<file path="config.mk">
export PLATFORM = ihp-sg13g2
export DESIGN_NAME = reg_file
export DESIGN_NICKNAME = d
export VERILOG_FILES = /design/src/rtl/reg_file_pkg.sv /design/src/rtl/reg_file.sv
export SDC_FILE = /design/constraint.sdc
export NUM_CORES = 2
export LEC_CHECK = 0
export BUFFER_PORTS_ARGS = -buffer_cell sg13g2_buf_4
export CORE_MARGIN = 20
export CORE_UTILIZATION = 50
export CTS_BUF_LIST = sg13g2_buf_8 sg13g2_buf_16
export CTS_CLUSTER_SIZE = 6
export DETAILED_ROUTE_END_ITERATION = 12
export PLACE_DENSITY_LB_ADDON = 0.05
export SETUP_SLACK_MARGIN = 0.05
export SYNTH_ARGS = -nofsm -noshare
export SYNTH_HDL_FRONTEND = slang
export SYNTH_SLANG_ARGS = --single-unit
</file>
<file path="constraint.sdc">
create_clock -name clk -period 1.8 [get_ports clk]
set_input_delay 0.36 -clock clk [delete_from_list [all_inputs] [get_ports clk]]
set_output_delay 0.36 -clock clk [all_outputs]
set_load 0.02 [all_outputs]
</file>
<file path="src/rtl/reg_file_pkg.sv">
// Shared core constants for the integer register file.
// Width parameters of reg_file default to these values.
package reg_file_pkg;

  localparam int XLEN       = 32;
  localparam int REG_ADDR_W = 5;
  localparam int NUM_REGS   = 32;
  localparam logic [REG_ADDR_W-1:0] REG_ZERO = 5'd0;

endpackage : reg_file_pkg

</file>
<file path="src/rtl/reg_file.sv">
// 32 x 32 integer register file: two combinational read ports, one
// synchronous write port, x0 hardwired to zero, synchronous reset.
module reg_file
  import reg_file_pkg::*;
#(
  parameter int DWIDTH = XLEN,
  parameter int AWIDTH = REG_ADDR_W
) (
  input  logic              clk,
  input  logic              rst,
  input  logic              we,
  input  logic [AWIDTH-1:0] ra1,
  input  logic [AWIDTH-1:0] ra2,
  input  logic [AWIDTH-1:0] wa,
  input  logic [DWIDTH-1:0] wd,
  output logic [DWIDTH-1:0] rd1,
  output logic [DWIDTH-1:0] rd2
);

  localparam int NREGS = 2 ** AWIDTH;
  localparam logic [AWIDTH-1:0] ZERO_ADDR = AWIDTH'(REG_ZERO);

  // No storage for x0; entries start at index 1.
  logic [DWIDTH-1:0] regs [1:NREGS-1];

  // Reset wins over a simultaneous write; writes to x0 are dropped.
  always_ff @(posedge clk) begin
    if (rst) begin
      for (int i = 1; i < NREGS; i++) begin
        regs[i] <= '0;
      end
    end else if (we && (wa != ZERO_ADDR)) begin
      regs[wa] <= wd;
    end
  end

  // No write-to-read bypass: same-cycle reads see the pre-edge value.
  always_comb begin
    rd1 = '0;
    if (ra1 != ZERO_ADDR) begin
      rd1 = regs[ra1];
    end
  end

  always_comb begin
    rd2 = '0;
    if (ra2 != ZERO_ADDR) begin
      rd2 = regs[ra2];
    end
  end

endmodule : reg_file

</file>
==> reports/qor.txt <==
RSZ-0062 raised after global routing = true
critical path class = in2out
status = finished, violations left
antenna cell count = 0
worst-skew pair later-pin latency = 430 ps
clock root cell = buf_16
Vias per Instance = 6.317
Most used DFF post-synth = dfrbpq_1
std cell rows = 125
post-place instance area = 126,100 sq um
Routed Wire Length = 307,900 um
first-pass GRT wire length = 432,300 um
Synth top cells by count = dfrbpq_1 (992), o21ai_1 (934), nand2b_1 (914)
WP data required = 1440 ps
Area Growth Syn to Fin = 25.00%
1st-iter DRT viols = 3,043
vias in the first global route = 50,490
dpl hpwl = 236,900 um
synth warn = 2
register area share after synthesis = 0.4259
Num CTS Buffers = 215
Largest regs = regs x992
Tap Count = 0
Initial Util = 0.5062
fin crit share = 1.171
Final Hold Vio Count = 0
Syn Inst Count = 5,872
Worst Path Arrival = 1750 ps
DIE AREA = 268,100 sq um
Die W = 517.7 um
post-route cell area = 142,600 sq um
type of origin of the critical path = primary input
H-tree Lvls = 5
Worst-Margin Slew = 463.9 ps
dpl ws = -580.0 ps
GR Overflow Total = 0
Clock Tree Buf Depth = 4
Crit. End Element = output pin
residual DRC count = 0
Avg WL per Cell = 38.95 um
max FFs per register = 992
Hold WC Path Type = in2reg
layout cell share with drive strength beyond 1 = 0.2102
Final Core Density = 0.6328
via count = 49,940
Non-Filler Instances = 7,905
Sink Count = 992
Final Worst Setup Slack = -308.1 ps
top-area cell type share of the netlist area = 0.4259
gpl congestion = 0.4874
CTS tree = built
Largest Register = regs
core area = 225,400 sq um
largest net degree at the start of global routing = 17
Max FO, Critical Path = 8
Yosys top cell by area = dfrbpq_1
failing checks = max-fanout violations, negative setup slack
max-fanout violation count = 1
Yosys reg bits = 992
Synth area leaders = dfrbpq_1 (43%), mux4_1 (14%), o21ai_1 (7.4%)
Clock transition at path regs = 20 ps
Max-Cap Viols = 0
Min Clock Period, post-route = 2108 ps
average size of a mapped cell = 19.43 sq um
IO buf count = 113
Slew Limit Fails = 0
count leader, synth = dfrbpq_1
Nets = 7,950
final setup fails = 63
total track usage = 0.1448
Peak VDD IR = 0.03143 V
initial antenna violation count = 1
FMAX = 474.4 MHz
skew final = 0 ps
pwr/cell area = 429.9 nW/um^2
I/O Pins = 114
post-route antenna net violation count = 0
Unique masters post-synth = 38
Slew headroom = 0.8150
Power Total = 61.33 mW
first drt pass iteration count = 5
overall die height = 517.7 um
post-placement cell count = 7,537
Leakage = 6360 nW
Cell Area, Synth = 114,100 sq um
## kinds of logic after synthesis
kind of cell	Yosys count	synth area share
buffers and inverters	685	0.1090
AO/OA/AOI/OAI	1149	0.09593
AND/OR/NAND/NOR	2325	0.1805
other	1	0.00006360
flip-flops	992	0.4259
multiplexers	720	0.1886
## path summary, 6_finish.rpt
| check | start | to | slack [ps] | depth (start not counted) |
|---|---|---|---|---|
| max | ra1[2] | rd1[22] | -310 | 10 |
| min | wd[29] | regs[24][29] | 120 | 3 |
| max reg2reg | regs[1][8] | regs[1][8] | 1190 | 2 |
| min reg2reg | regs[31][17] | regs[31][17] | 310 | 2 |
## through the flow
stage	TNS [ps]	hold slack, ps
floorplan	0	285.1
global placement	-16190	297.6
detailed placement	-16680	302.6
CTS	-11100	1.578
global route	-15810	5.080
finish	-9263	115.7
## layer usage
metal   wire (um)  up-vias  track usage  share of wire
Metal5        260        -            0        0.00084
Metal4      11690       27     0.004367          0.038
Metal3     147100     1438       0.2544           0.48
Metal2     148900    23660       0.3265           0.48
Metal1          -    24810            -              -
## cell usage in the layout, fill, tap and decap left out, types with 13 or more instances in the layout
cell      instances
dfrbpq_1        889
nor2_2           48
nor2_1           60
a21oi_2          30
nor3_2           20
a21oi_1          31
buf_1           623
buf_4           171
a221oi_1         59
mux4_1          424
tiehi           992
nand2_1         658
dfrbpq_2        103
nand4_1          34
a22oi_1          83
o21ai_1         934
nand3_1          80
mux2_1          290
nor2b_2          13
nor2b_1         112
buf_16          356
buf_8           319
nand2b_1        914
nand2_2         329
buf_2           239
## final cells by class
| type | count | area [sq um] |
|---|---|---|
| clock buffer | 221 | 10020 |
| clock inverter | 1 | 10.89 |
| fill | 10830 | 82790 |
| inverter | 12 | 116.1 |
| multi-input combinational | 4194 | 53600 |
| sequential | 992 | 48780 |
| tie | 992 | 7200 |
| timing repair buffer | 1493 | 22920 |
## repair_timing
item,in CTS,in global routing
hold buffers,6,0
setup buffers,114,51
pin swaps,154,119
gates resized for setup,486,150
endpoints found under the hold margin,10,0
endpoints found under the setup margin,64,64
## critical path: stages
cell	delay, ps
buf_16	60
buf_8	90
buf_16	90
buf_8	90
mux4_1	200
mux2_1	100
o21ai_1	70
a221oi_1	380
buf_4	220
buf_8	80
## power by group
group	internal (mW)	switching (mW)
sequential	30.1	0.0839
clock	17.8	8.12
combinational	2.90	2.29
Power figures use the tool's default switching activity.
